File: src/rtl/sram_wb_arbiter.sv
// sram_wb_arbiter
// Two-master arbiter in front of a single SRAM controller. One transaction is
// in flight at a time: the winner's request is latched, presented to the
// controller for exactly one cycle, then the arbiter follows the controller's
// s_nak busy pulse (rise, then fall) before returning data and an ack.
// A counter aborts the transaction with err if the controller never responds.
//
// Handshake: a master raises mN_stb with addr/we/din stable and keeps it high
// until it sees mN_ack (one cycle, err alongside on a timeout). The arbiter
// raises s_stb for a single cycle per access; the controller answers by raising
// s_nak the next cycle and dropping it when read data on s_dout is valid.
//
// Ports
//   clk, rst                  clock, synchronous active-high reset
//   m0_*/m1_*  stb,addr,we,din   master requests (we all-zero = read)
//   m0_*/m1_*  dout,ack,err      master responses, registered
//   s_stb,s_addr,s_we,s_din      registered request to the SRAM controller
//   s_dout,s_nak                 controller read data and busy flag
//   fsm_state                    current FSM state, for observation
//
// Parameters
//   TIMEOUT    cycles allowed in the wait states before abort
//   FIXED_PRI  0 = round-robin on contention, 1 = m0 always wins
module sram_wb_arbiter #(
  parameter int TIMEOUT   = 15,
  parameter bit FIXED_PRI = 1'b0
) (
  input  logic        clk,
  input  logic        rst,
  input  logic        m0_stb,
  input  logic [31:0] m0_addr,
  input  logic [5:0]  m0_we,
  input  logic [47:0] m0_din,
  output logic [47:0] m0_dout,
  output logic        m0_ack,
  output logic        m0_err,
  input  logic        m1_stb,
  input  logic [31:0] m1_addr,
  input  logic [5:0]  m1_we,
  input  logic [47:0] m1_din,
  output logic [47:0] m1_dout,
  output logic        m1_ack,
  output logic        m1_err,
  output logic        s_stb,
  output logic [31:0] s_addr,
  output logic [5:0]  s_we,
  output logic [47:0] s_din,
  input  logic [47:0] s_dout,
  input  logic        s_nak,
  output logic [2:0]  fsm_state
);

  typedef enum logic [2:0] {
    S_IDLE    = 3'd0,
    S_ISSUE   = 3'd1,
    S_WAIT_HI = 3'd2,
    S_WAIT_LO = 3'd3,
    S_ACK     = 3'd4
  } state_t;

  localparam logic [3:0] TMO = 4'(TIMEOUT);

  state_t     state;
  state_t     state_next;
  logic       grant;        // 0 = m0, 1 = m1 owns the current transaction
  logic       grant_next;
  logic       last_grant;   // master served by the previous completed access
  logic [3:0] tmo_cnt;
  logic       timeout_hit;
  logic       done_hit;

  assign fsm_state = state;

  always_comb begin
    state_next  = state;
    grant_next  = grant;
    timeout_hit = 1'b0;
    done_hit    = 1'b0;
    case (state)
      S_IDLE: begin
        if (m0_stb || m1_stb) begin
          state_next = S_ISSUE;
          if (m0_stb && m1_stb)
            grant_next = FIXED_PRI ? 1'b0 : ~last_grant;
          else
            grant_next = m1_stb;
        end
      end
      S_ISSUE: state_next = S_WAIT_HI;
      S_WAIT_HI: begin
        if (tmo_cnt == TMO) begin
          timeout_hit = 1'b1;
          state_next  = S_ACK;
        end else if (s_nak) begin
          state_next = S_WAIT_LO;
        end
      end
      S_WAIT_LO: begin
        // An expired counter wins over a late completion in the same cycle.
        if (tmo_cnt == TMO) begin
          timeout_hit = 1'b1;
          state_next  = S_ACK;
        end else if (!s_nak) begin
          done_hit   = 1'b1;
          state_next = S_ACK;
        end
      end
      S_ACK:   state_next = S_IDLE;
      default: state_next = S_IDLE;
    endcase
  end

  always_ff @(posedge clk) begin
    if (rst) begin
      state      <= S_IDLE;
      grant      <= 1'b0;
      last_grant <= 1'b1;
      tmo_cnt    <= 4'd0;
      s_stb      <= 1'b0;
      s_addr     <= 32'd0;
      s_we       <= 6'd0;
      s_din      <= 48'd0;
      m0_ack     <= 1'b0;
      m0_err     <= 1'b0;
      m0_dout    <= 48'd0;
      m1_ack     <= 1'b0;
      m1_err     <= 1'b0;
      m1_dout    <= 48'd0;
    end else begin
      state <= state_next;
      grant <= grant_next;

      // Outputs are registered from the next state so each one lines up
      // with the state it belongs to.
      s_stb <= (state_next == S_ISSUE);

      // The controller-side address/we/din registers double as the request
      // latch and hold until the next grant.
      if (state == S_IDLE && state_next == S_ISSUE) begin
        s_addr <= grant_next ? m1_addr : m0_addr;
        s_we   <= grant_next ? m1_we   : m0_we;
        s_din  <= grant_next ? m1_din  : m0_din;
      end

      if (state == S_ISSUE)
        tmo_cnt <= 4'd0;
      else if (state == S_WAIT_HI || state == S_WAIT_LO)
        tmo_cnt <= tmo_cnt + 4'd1;

      if (done_hit || timeout_hit) begin
        if (grant) begin
          m1_ack  <= 1'b1;
          m1_err  <= timeout_hit;
          m1_dout <= timeout_hit ? 48'd0 : s_dout;
        end else begin
          m0_ack  <= 1'b1;
          m0_err  <= timeout_hit;
          m0_dout <= timeout_hit ? 48'd0 : s_dout;
        end
      end

      if (state == S_ACK) begin
        m0_ack     <= 1'b0;
        m0_err     <= 1'b0;
        m0_dout    <= 48'd0;
        m1_ack     <= 1'b0;
        m1_err     <= 1'b0;
        m1_dout    <= 48'd0;
        last_grant <= grant;
      end
    end
  end

endmodule

File: config.mk
export PLATFORM = ihp-sg13g2
export DESIGN_NAME = sram_wb_arbiter
export DESIGN_NICKNAME = d
export VERILOG_FILES = /design/src/rtl/sram_wb_arbiter.sv
export SDC_FILE = /design/constraint.sdc
export NUM_CORES = 1
export LEC_CHECK = 0
export ABC_AREA = 0
export BUFFER_PORTS_ARGS = -buffer_cell sg13g2_buf_2
export CAP_MARGIN = 20
export CORE_ASPECT_RATIO = 2
export CORE_MARGIN = 20
export CORE_UTILIZATION = 50
export CTS_CLUSTER_SIZE = 6
export DETAILED_ROUTE_END_ITERATION = 8
export PLACE_DENSITY = 0.83
export SYNTH_ARGS = -nofsm -noshare
export SYNTH_HDL_FRONTEND = slang
export SYNTH_SLANG_ARGS = --single-unit
File: constraint.sdc
create_clock -name clk -period 1.3 [get_ports clk]
set_input_delay 0.26 -clock clk [delete_from_list [all_inputs] [get_ports clk]]
set_output_delay 0.26 -clock clk [all_outputs]
set_load 0.01 [all_outputs]
==> results of run 1 <==
## through the flow
step / std cells / setup TNS, ps / utilization [%] / hold slack (ps)
floorplan: 1131 / 0 / - / 295
global placement: 1614 / 0 / 68.7 / 278
detailed placement: 1614 / -67.8 / 68.7 / 278
CTS: 1668 / -48.6 / 73.4 / 37.6
global route: 1674 / -157 / 73.6 / 26.5
finish: 1674 / 0 / 73.6 / 61.9
## critical path: cells and delay by family, from the launching register on
kind	cells	cell delay, ps
and+or+nand+nor	3	340
AOI/OAI and AO/OA	1	90
buffers and inverters	4	520
DFF	1	190
## metal layers
layer	up-vias	track usage, %
Metal5	-	0
Metal4	7	0.0808
Metal3	276	21.0
Metal2	4286	29.2
Metal1	4714	-
## what timing repair did
action,CTS,global route
setup buffers,1,6
setup endpoints to repair,8,93
pin swaps,1,4
gates resized for setup,1,7
## cells in the final DEF (no fill, tap or decap)
| cell | instances |
|---|---|
| a21o_1 | 1 |
| buf_2 | 454 |
| tiehi | 196 |
| nor2_1 | 58 |
| nor3_2 | 2 |
| buf_16 | 16 |
| nand3_1 | 2 |
| nand2b_2 | 1 |
| nand2b_1 | 2 |
| inv_1 | 93 |
| buf_8 | 56 |
| mux2_1 | 3 |
| a221oi_1 | 87 |
| o21ai_1 | 53 |
| dfrbpq_1 | 196 |
| nand3b_1 | 1 |
| buf_1 | 96 |
| and4_1 | 1 |
| buf_4 | 13 |
| nor3_1 | 3 |
| a21oi_1 | 140 |
| nor4_2 | 1 |
| or2_1 | 4 |
| nand4_1 | 2 |
| nor2b_1 | 3 |
| nand2_1 | 137 |
| and2_1 | 2 |
| a22oi_1 | 50 |
| and3_2 | 1 |
## cells by family (layout without fill, tap and decap cells)
| group | Yosys count | after routing | share of synthesized area, % |
|---|---|---|---|
| buffers and inverters | 185 | 728 | 9.76 |
| muxes | 3 | 3 | 0.329 |
| and+or+nand+nor | 220 | 220 | 10.2 |
| DFF | 196 | 196 | 58.1 |
| other | 1 | 196 | 0.0439 |
| AOI/OAI and AO/OA | 331 | 331 | 21.6 |
## power breakdown
part           switching [uW]  total (uW)  internal, uW
Combinational            1140        2060           924
Sequential                161        8900          8740
Clock                    1860        5520          3660
## registers in the layout, summed over array words and instances, names as in the netlist, 3 cells and up
name and cells:
m0_dout 48, m1_dout 48, s_din 48, s_addr 32
s_we 6, tmo_cnt 4, fsm_state 3
## worst min-delay path by stage
stage / startpoint / to / slack (ps) / cells after the start
after floorplan: m1_ack / m1_ack / 290 / 2
after CTS: m0_addr[20] / s_addr[20] / 40 / 3
after global routing: m0_addr[20] / s_addr[20] / 30 / 3
after detailed placement: m1_ack / m1_ack / 280 / 2
after global placement: m1_ack / m1_ack / 280 / 2
final: m0_din[27] / s_din[27] / 60 / 3
## final cells by class
| type | instances | area, um^2 |
|---|---|---|
| tie | 196 | 1420 |
| multi-input combinational | 554 | 5320 |
| clock inverter | 4 | 21.8 |
| sequential | 196 | 9600 |
| inverter | 89 | 484 |
| timing repair buffer | 586 | 5550 |
| clock buffer | 49 | 1500 |
| fill | 1406 | 8560 |
==> impl_metrics.csv, run 1 <==
group,metric,value,unit
status,outcome,"finished with violations",
status,violations,"fanout limit",
layout,n_antenna_cell,0,
route,wl_metal4,1490,um
route,route.vias.total,9283,
cts,hold_buffers,0,
timing,final_hold_viol_count,0,
timing,finalCritPeriodShare,96.2,%
layout,areaGrowthSynthToFinish,44.5,%
route,top_layer,"Metal5",
global_routing,grt_overflow,0,
run,cap_violations,0,
synthesis,ys_seq_area_share,58.1,%
timing,final_max_slew_viol_count,0,
timing,setup_viol_count_final,0,
cts,htreeDepth,5,
placement,placed_area,22300,um^2
route,routed_via_density,5.55,
critical_path,reg2reg_slack,50,ps
die,die_width,169,um
global_routing,antenna_found_initial,0,
placement,finalWeightedCongestion,0.656,
power,leakagePower,0.722,uW
critical_path,crit_slowest_cell,"dfrbpq_1",
cts,cts.path.max_buffers,3,
layout,final_nets,1897,
critical_path,start_kind,"flop",
timing,min_period,1250,ps
die,start_util,51.0,%
cts,path_clk_slew,30,ps
timing,worst_pin_slew,188,ps
route,firstDrtPassIters,4,
route,wl_metal3,23200,um
timing,drv_fanout,1,
power,power,16500,uW
critical_path,arrival,1490,ps
route,antenna_left,0,
synthesis,synth_area,16500,um^2
critical_path,cp_data_required_time,1540,ps
timing,fin_ws,49.9,ps
timing,skew,8.90,ps
global_routing,grt_start_max_net_pins,17,
synthesis,synth_cells,936,
cts,cts_num_sinks,196,
critical_path,ff2ff_path_depth,8,
critical_path,r2r_end,"m0_dout[16]",
route,wl_metal2,22200,um
critical_path,critical_path_class,"flop to flop",
placement,dpl.hpwl,37900,um
route,route.detailed.drc,0,
cts,cts_tree,"built",
synthesis,synth_top_area_cell,"dfrbpq_1",
critical_path,cp-end-kind,"flop",
layout,stdcell_area,23900,um^2
synthesis,yosysTopAreaCellShare,58.1,%
synthesis,yosysWarningCount,1,
die,die_h,297,um
route,totalWireLength,47000,um
synthesis,synth_cell_types,29,
synthesis,yosysMostFrequentCell,"dfrbpq_1",
critical_path,critPathMaxStageDelay,190,ps
placement,place_ws,-24.5,ps
critical_path,r2r-start,"fsm_state[2]",
cts,insertion_delay,370,ps
timing,relSlewSlack,92.5,%
power,ir_worst_vdd,11000,uV
global_routing,grt_util_all_layers,12.4,%
layout,layout-drive-gt1-share,32.5,%
die,io_pins,415,
critical_path,endpoint,"m0_dout[16]",
synthesis,synthFlopType,"dfrbpq_1",
cts,numCtsBuffers,49,
critical_path,cp_common_cell,"buf_2",
power,power_density,690,nW/um^2
critical_path,crit_fanout,8,
critical_path,worstPathCellList,"buf_1 -> nand2b_2 -> nor4_2 -> buf_2 -> buf_4 -> buf_2 -> nand2_1 -> a21oi_1",
synthesis,ys_top_cells_by_count,"196 x dfrbpq_1, 140 x a21oi_1, 137 x nand2_1",
placement,io_buffers,414,
route,wl_per_cell,28.1,um
die,core-area,32500,um^2
die,rows,67,
critical_path,startpoint,"fsm_state[2]",
cts,root_buffer,"buf_8",
synthesis,avgSynthCellArea,17.7,um^2
global_routing,grt_pass1_wl,69200,um
synthesis,synth-seq-cells,196,
hold_path,hp-class,"primary input to flop",
synthesis,synth_area_leaders,"dfrbpq_1 58%, a21oi_1 7.7%, a221oi_1 7.6%",
route,drtIter0Drc,684,
timing,timing.fmax,800,MHz
global_routing,first_global_vias,9411,
die,taps,0,
die,die_area,50100,um^2
Power figures use the tool's default switching activity.
==> run 2, diff against run 1 <==
- BUFFER_PORTS_ARGS: -buffer_cell sg13g2_buf_2 -> not set
- CORE_UTILIZATION: 50 -> 62
- DONT_BUFFER_PORTS: not set -> 1
- PLACE_DENSITY: 0.83 -> 0.82
==> run 2 against run 1 <==
Effect of this change:
- sequential power grew 2.2%
- the flow still finishes with violations (fanout limit)
- clock-buffer cell count unchanged
- first-iteration DRC count grew 64%
- cell count shrank 19%
- critical endpoint is now s_din[3]
- sequential cell count is the same
- fmax decreased by 3.4%
- critical path type unchanged
==> impl_metrics.csv, run 2 (synthesized netlist as in run 1, its figures left out) <==
group,metric,value,unit
hold_path,hp-class,"primary input to flop",
power,pwr-share-seq,55.6,%
global_routing,busiest_layer,"Metal2",
status,outcome,"finished with violations",
timing,skew,11.3,ps
route,route.detailed.drc,0,
timing,finalCritPeriodShare,99.5,%
critical_path,arrival,1490,ps
global_routing,antenna_found_initial,0,
die,rows,60,
die,io_pins,415,
critical_path,start_kind,"flop",
global_routing,metal2_usage,39.7,%
cts,cts_num_sinks,196,
power,p_sw_share,20.1,%
timing,min_period,1290,ps
cts,path_clk_slew,30,ps
placement,io_buffers,0,
die,die_h,271,um
timing,fin_ws,6.26,ps
placement,dpl.hpwl,33500,um
power,power_density,745,nW/um^2
critical_path,critical_path_class,"flop to flop",
timing,worst_pin_slew,257,ps
cts,root_buffer,"buf_8",
route,wl_per_cell,39.6,um
layout,post-route-util,84.1,%
cts,numCtsBuffers,49,
route,route.vias.total,9506,
timing,final_hold_viol_count,0,
cts,cts_tree,"built",
placement,place_inst,1183,
global_routing,grt_pass1_wl,72300,um
route,routed_via_density,6.99,
critical_path,cp-end-kind,"flop",
layout,layout-drive-gt1-share,10.0,%
die,core-area,26100,um^2
global_routing,grt_overflow,0,
power,power,16400,uW
die,die_width,155,um
global_routing,metal3_usage,24.4,%
route,totalWireLength,53900,um
timing,setup_viol_count_final,0,
layout,areaGrowthSynthToFinish,32.8,%
timing,timing.fmax,773,MHz
route,firstDrtPassIters,5,
run,cap_violations,0,
placement,place_ws,-63.9,ps
layout,reg_top3,"m0_dout x48, m1_dout x48, s_din x48",
cts,cts.path.max_buffers,3,
global_routing,grt_util_all_layers,15.9,%
cts,htreeDepth,5,
power,ir_worst_vdd,16100,uV
timing,relSlewSlack,89.7,%
timing,final_max_slew_viol_count,0,
global_routing,use_metal4,1.58,%
power,leakagePower,0.479,uW
route,antenna_left,0,
layout,mostFrequentLayoutCell,"tiehi",
route,drtIter0Drc,1124,
die,taps,0,
power,clkPwrFrac,34.2,%
power,power_frac_comb,10.2,%
power,power_switching,3290,uW
layout,n_antenna_cell,0,
timing,drv_fanout,1,
placement,finalWeightedCongestion,0.638,
cts,insertion_delay,370,ps
layout,layout_common_cells,"196 x tiehi, 191 x dfrbpq_1, 138 x a21oi_1",
layout,stdcell_count,1360,
global_routing,grt_start_max_net_pins,45,
global_routing,first_global_vias,8678,
die,die_area,42100,um^2
timing,finalSetupTns,0,ps
power,p_int,13100,uW
critical_path,crit_fanout,8,
critical_path,cp_data_required_time,1500,ps
layout,final_nets,1583,
status,violations,"fanout limit",
die,start_util,63.3,%
## run 2: changes by cell type in the layout (fill, tap and decap cells not counted), moves of 4 or more
cell / before / now
buf_1: 96 / 90
buf_16: 16 / 20
buf_2: 454 / 36
buf_8: 56 / 51
dfrbpq_1: 196 / 191
dfrbpq_2: 0 / 5
dlygate4sd3_1: 0 / 109
## run 2: per-layer routing
metal	wire [um]	share of wire, %
Metal2	24100	45
Metal4	5840	11
Metal3	23800	44
Metal5	142	0.26
## run 2: what timing repair did
item | 4_1_cts | 5_1_grt
hold buffers | 103 | 6
pin swaps | 0 | 6
endpoints found under the hold margin | 141 | 6
setup buffers | 0 | 2
setup endpoints to repair | 18 | 120
gates resized for setup | 2 | 15
## run 2: area by class of cell
type,count,area (um^2)
clock inverter,4,21.8
clock buffer,49,1500
tie,196,1420
timing repair buffer,272,3580
inverter,89,484
sequential,196,9610
fill,743,4160
multi-input combinational,554,5340
## run 2: path summary, 6_finish.rpt
path	slack [ps]	to	start	depth (start not counted)
max	6	s_din[3]	fsm_state[0]	7
min	20	s_we[4]	m0_we[4]	2
max reg2reg	6	s_din[3]	fsm_state[0]	7
min reg2reg	340	s_addr[23]	s_addr[23]	2
## run 2: worst max-delay path, stage by stage, from the launching register on
cell	delay, ps
dfrbpq_2	200
nor3_2	130
and3_2	170
buf_8	100
buf_2	110
buf_8	100
a21oi_1	80
a221oi_1	230
## run 2: power by group through the flow
| stage | Combinational, uW | Sequential, uW | Clock (uW) |
|---|---|---|---|
| final | 1670 | 9100 | 5590 |
| after global placement | 1140 | 9160 | 0 |
| after detailed placement | 1200 | 9170 | 0 |
| after global routing | 1790 | 9140 | 5830 |
| after floorplan | 913 | 9020 | 0 |
| after CTS | 1450 | 9090 | 5540 |
## run 2: through the flow
stage	cell area [um^2]	hold slack (ps)
2_1_floorplan	18000	295
3_3_place_gp	18500	322
3_5_place_dp	18500	325
4_1_cts	21700	0.263
5_1_grt	22000	-4.85
6_report	22000	15.7
==> run 3, diff against run 2 <==
- CELL_PAD_IN_SITES_DETAIL_PLACEMENT: not set -> 1
- CELL_PAD_IN_SITES_GLOBAL_PLACEMENT: not set -> 1
- CORE_UTILIZATION: 62 -> 48
- GPL_ROUTABILITY_DRIVEN: not set -> 0
- PLACE_DENSITY: 0.82 -> not set
- PLACE_DENSITY_LB_ADDON: not set -> 0.1
==> run 3 against run 2 <==
Effect of this change:
- clock skew up 0.76 ps
- power down 0.86%
- the run ends with hold timing, fanout limit, setup timing unresolved
- via count shrank 12%
- critical path type unchanged
- fmax is 0.67% lower
- critical endpoint is now m1_dout[13]
- sequential cell count did not move
- combinational power decreased by 5%
- wire length decreased by 7.2%
==> impl_metrics.csv, run 3 (synthesized netlist as in run 1, its figures left out) <==
group,metric,value,unit
status,outcome,"finished with violations",
status,violations,"hold timing, fanout limit, setup timing",
route,routed_via_density,6.14,
timing,relSlewSlack,90.9,%
timing,timing.fmax,768,MHz
layout,post-route-util,65.1,%
route,totalWireLength,50000,um
timing,drv_fanout,2,
critical_path,cp-end-kind,"flop",
critical_path,crit_slowest_cell,"a21o_2",
route,antenna_left,0,
layout,mostFrequentLayoutCell,"tiehi",
critical_path,cp_common_cell,"buf_2",
timing,worst_pin_slew,229,ps
hold_path,hp-class,"primary input to flop",
global_routing,grt_pass1_wl,68400,um
critical_path,critPathBufInv,3,
critical_path,cp_data_required_time,1550,ps
power,pwr-share-seq,56.1,%
timing,final_max_slew_viol_count,0,
die,start_util,49.1,%
global_routing,grt_overflow,0,
cts,htreeDepth,5,
power,power_frac_comb,9.8,%
power,power_density,739,nW/um^2
timing,fin_ws,-2.43,ps
route,firstDrtPassIters,5,
critical_path,cp_top_family,"buffers and inverters",
layout,final_nets,1588,
power,power_switching,3120,uW
power,leakagePower,0.760,uW
timing,rsz0062_at_grt,"yes",
timing,final_hold_viol_count,36,
run,cap_violations,0,
power,power,16200,uW
critical_path,ff2ff_path_depth,7,
critical_path,start_kind,"flop",
timing,skew,12.1,ps
layout,n_antenna_cell,0,
timing,setup_viol_count_final,1,
die,rows,68,
critical_path,crit_fanout,8,
placement,dpl.hpwl,35800,um
critical_path,arrival,1550,ps
die,taps,0,
cts,cts_num_sinks,196,
layout,reg_top3,"m0_dout x48, m1_dout x48, s_din x48",
die,die_h,303,um
global_routing,grt_util_all_layers,12.0,%
global_routing,antenna_found_initial,0,
timing,finalSetupTns,-2.43,ps
cts,numCtsBuffers,49,
placement,io_buffers,0,
critical_path,worstPathCellList,"buf_2 -> nand3b_1 -> a21o_2 -> buf_4 -> buf_2 -> a22oi_1 -> nor2_1",
power,ir_worst_vdd,23500,uV
route,wl_per_cell,36.6,um
route,drtIter0Drc,632,
critical_path,path_depth,7,
cts,cts.path.max_buffers,3,
power,clkPwrFrac,34.0,%
layout,areaGrowthSynthToFinish,32.6,%
critical_path,critPathMaxStageDelay,210,ps
timing,finalCritPeriodShare,100,%
die,core-area,33700,um^2
cts,cts_tree,"built",
global_routing,first_global_vias,8327,
route,route.vias.total,8383,
cts,path_clk_slew,30,ps
cts,root_buffer,"buf_8",
layout,layout_common_cells,"196 x tiehi, 194 x dfrbpq_1, 140 x a21oi_1",
route,route.detailed.drc,0,
power,p_sw_share,19.3,%
power,p_int,13100,uW
critical_path,critical_path_class,"flop to flop",
global_routing,grt_start_max_net_pins,98,
die,die_area,51800,um^2
die,die_width,171,um
cts,insertion_delay,380,ps
die,io_pins,415,
timing,min_period,1300,ps
timing,whs,-47.2,ps
layout,layout-drive-gt1-share,9.60,%
hold_path,hold_path_depth,1,
==> run 3: through the flow <==
step	instance area, um^2	setup WS [ps]	cells
2_1_floorplan	18000	190	1131
3_3_place_gp	18300	73.7	1182
3_5_place_dp	18300	23.3	1182
4_1_cts	21300	18.9	1326
5_1_grt	21900	-42.8	1365
6_report	21900	-2.43	1365
==> run 3: worst register-to-register path, stage delays in order, from the launching register on <==
cell and delay (ps):
dfrbpq_1 190, buf_2 140, nand3b_1 190, a21o_2 210, buf_4 110, buf_2 140
a22oi_1 150, nor2_1 70
==> run 3: what timing repair did <==
item | CTS | global route
gates resized for setup | 0 | 15
endpoints found under the hold margin | 175 | 55
endpoints found under the setup margin | 0 | 88
setup buffers | 0 | 3
hold buffers | 91 | 36
==> run 3: layer usage <==
layer | vias up | track usage, % | routed length (um)
Metal2 | 4061 | 29.4 | 25500
Metal5 | - | 0 | 33
Metal1 | 4098 | - | -
Metal4 | 4 | 0.272 | 1480
Metal3 | 220 | 19.4 | 23000
==> run 3: final cells by class <==
type	instances	area (um^2)
fill	2062	11700
multi-input combinational	554	5320
clock inverter	4	21.8
timing repair buffer	277	3580
inverter	89	484
tie	196	1420
sequential	196	9610
clock buffer	49	1500
==> run 3: power groups by stage <==
stage               logic, uW  registers (uW)  clock network (uW)
floorplan                 913            9020                   0
global placement         1170            9180                   0
detailed placement       1200            9190                   0
CTS                      1400            9120                5570
global route             1740            9150                5830
finish                   1590            9110                5520
==> run 3: path summary, 6_finish.rpt <==
| check | slack, ps | end | start |
|---|---|---|---|
| max | -2 | m1_dout[13] | fsm_state[1] |
| min | -50 | s_addr[30] | rst |
| max reg2reg | -2 | m1_dout[13] | fsm_state[1] |
| min reg2reg | 330 | s_addr[10] | s_addr[10] |
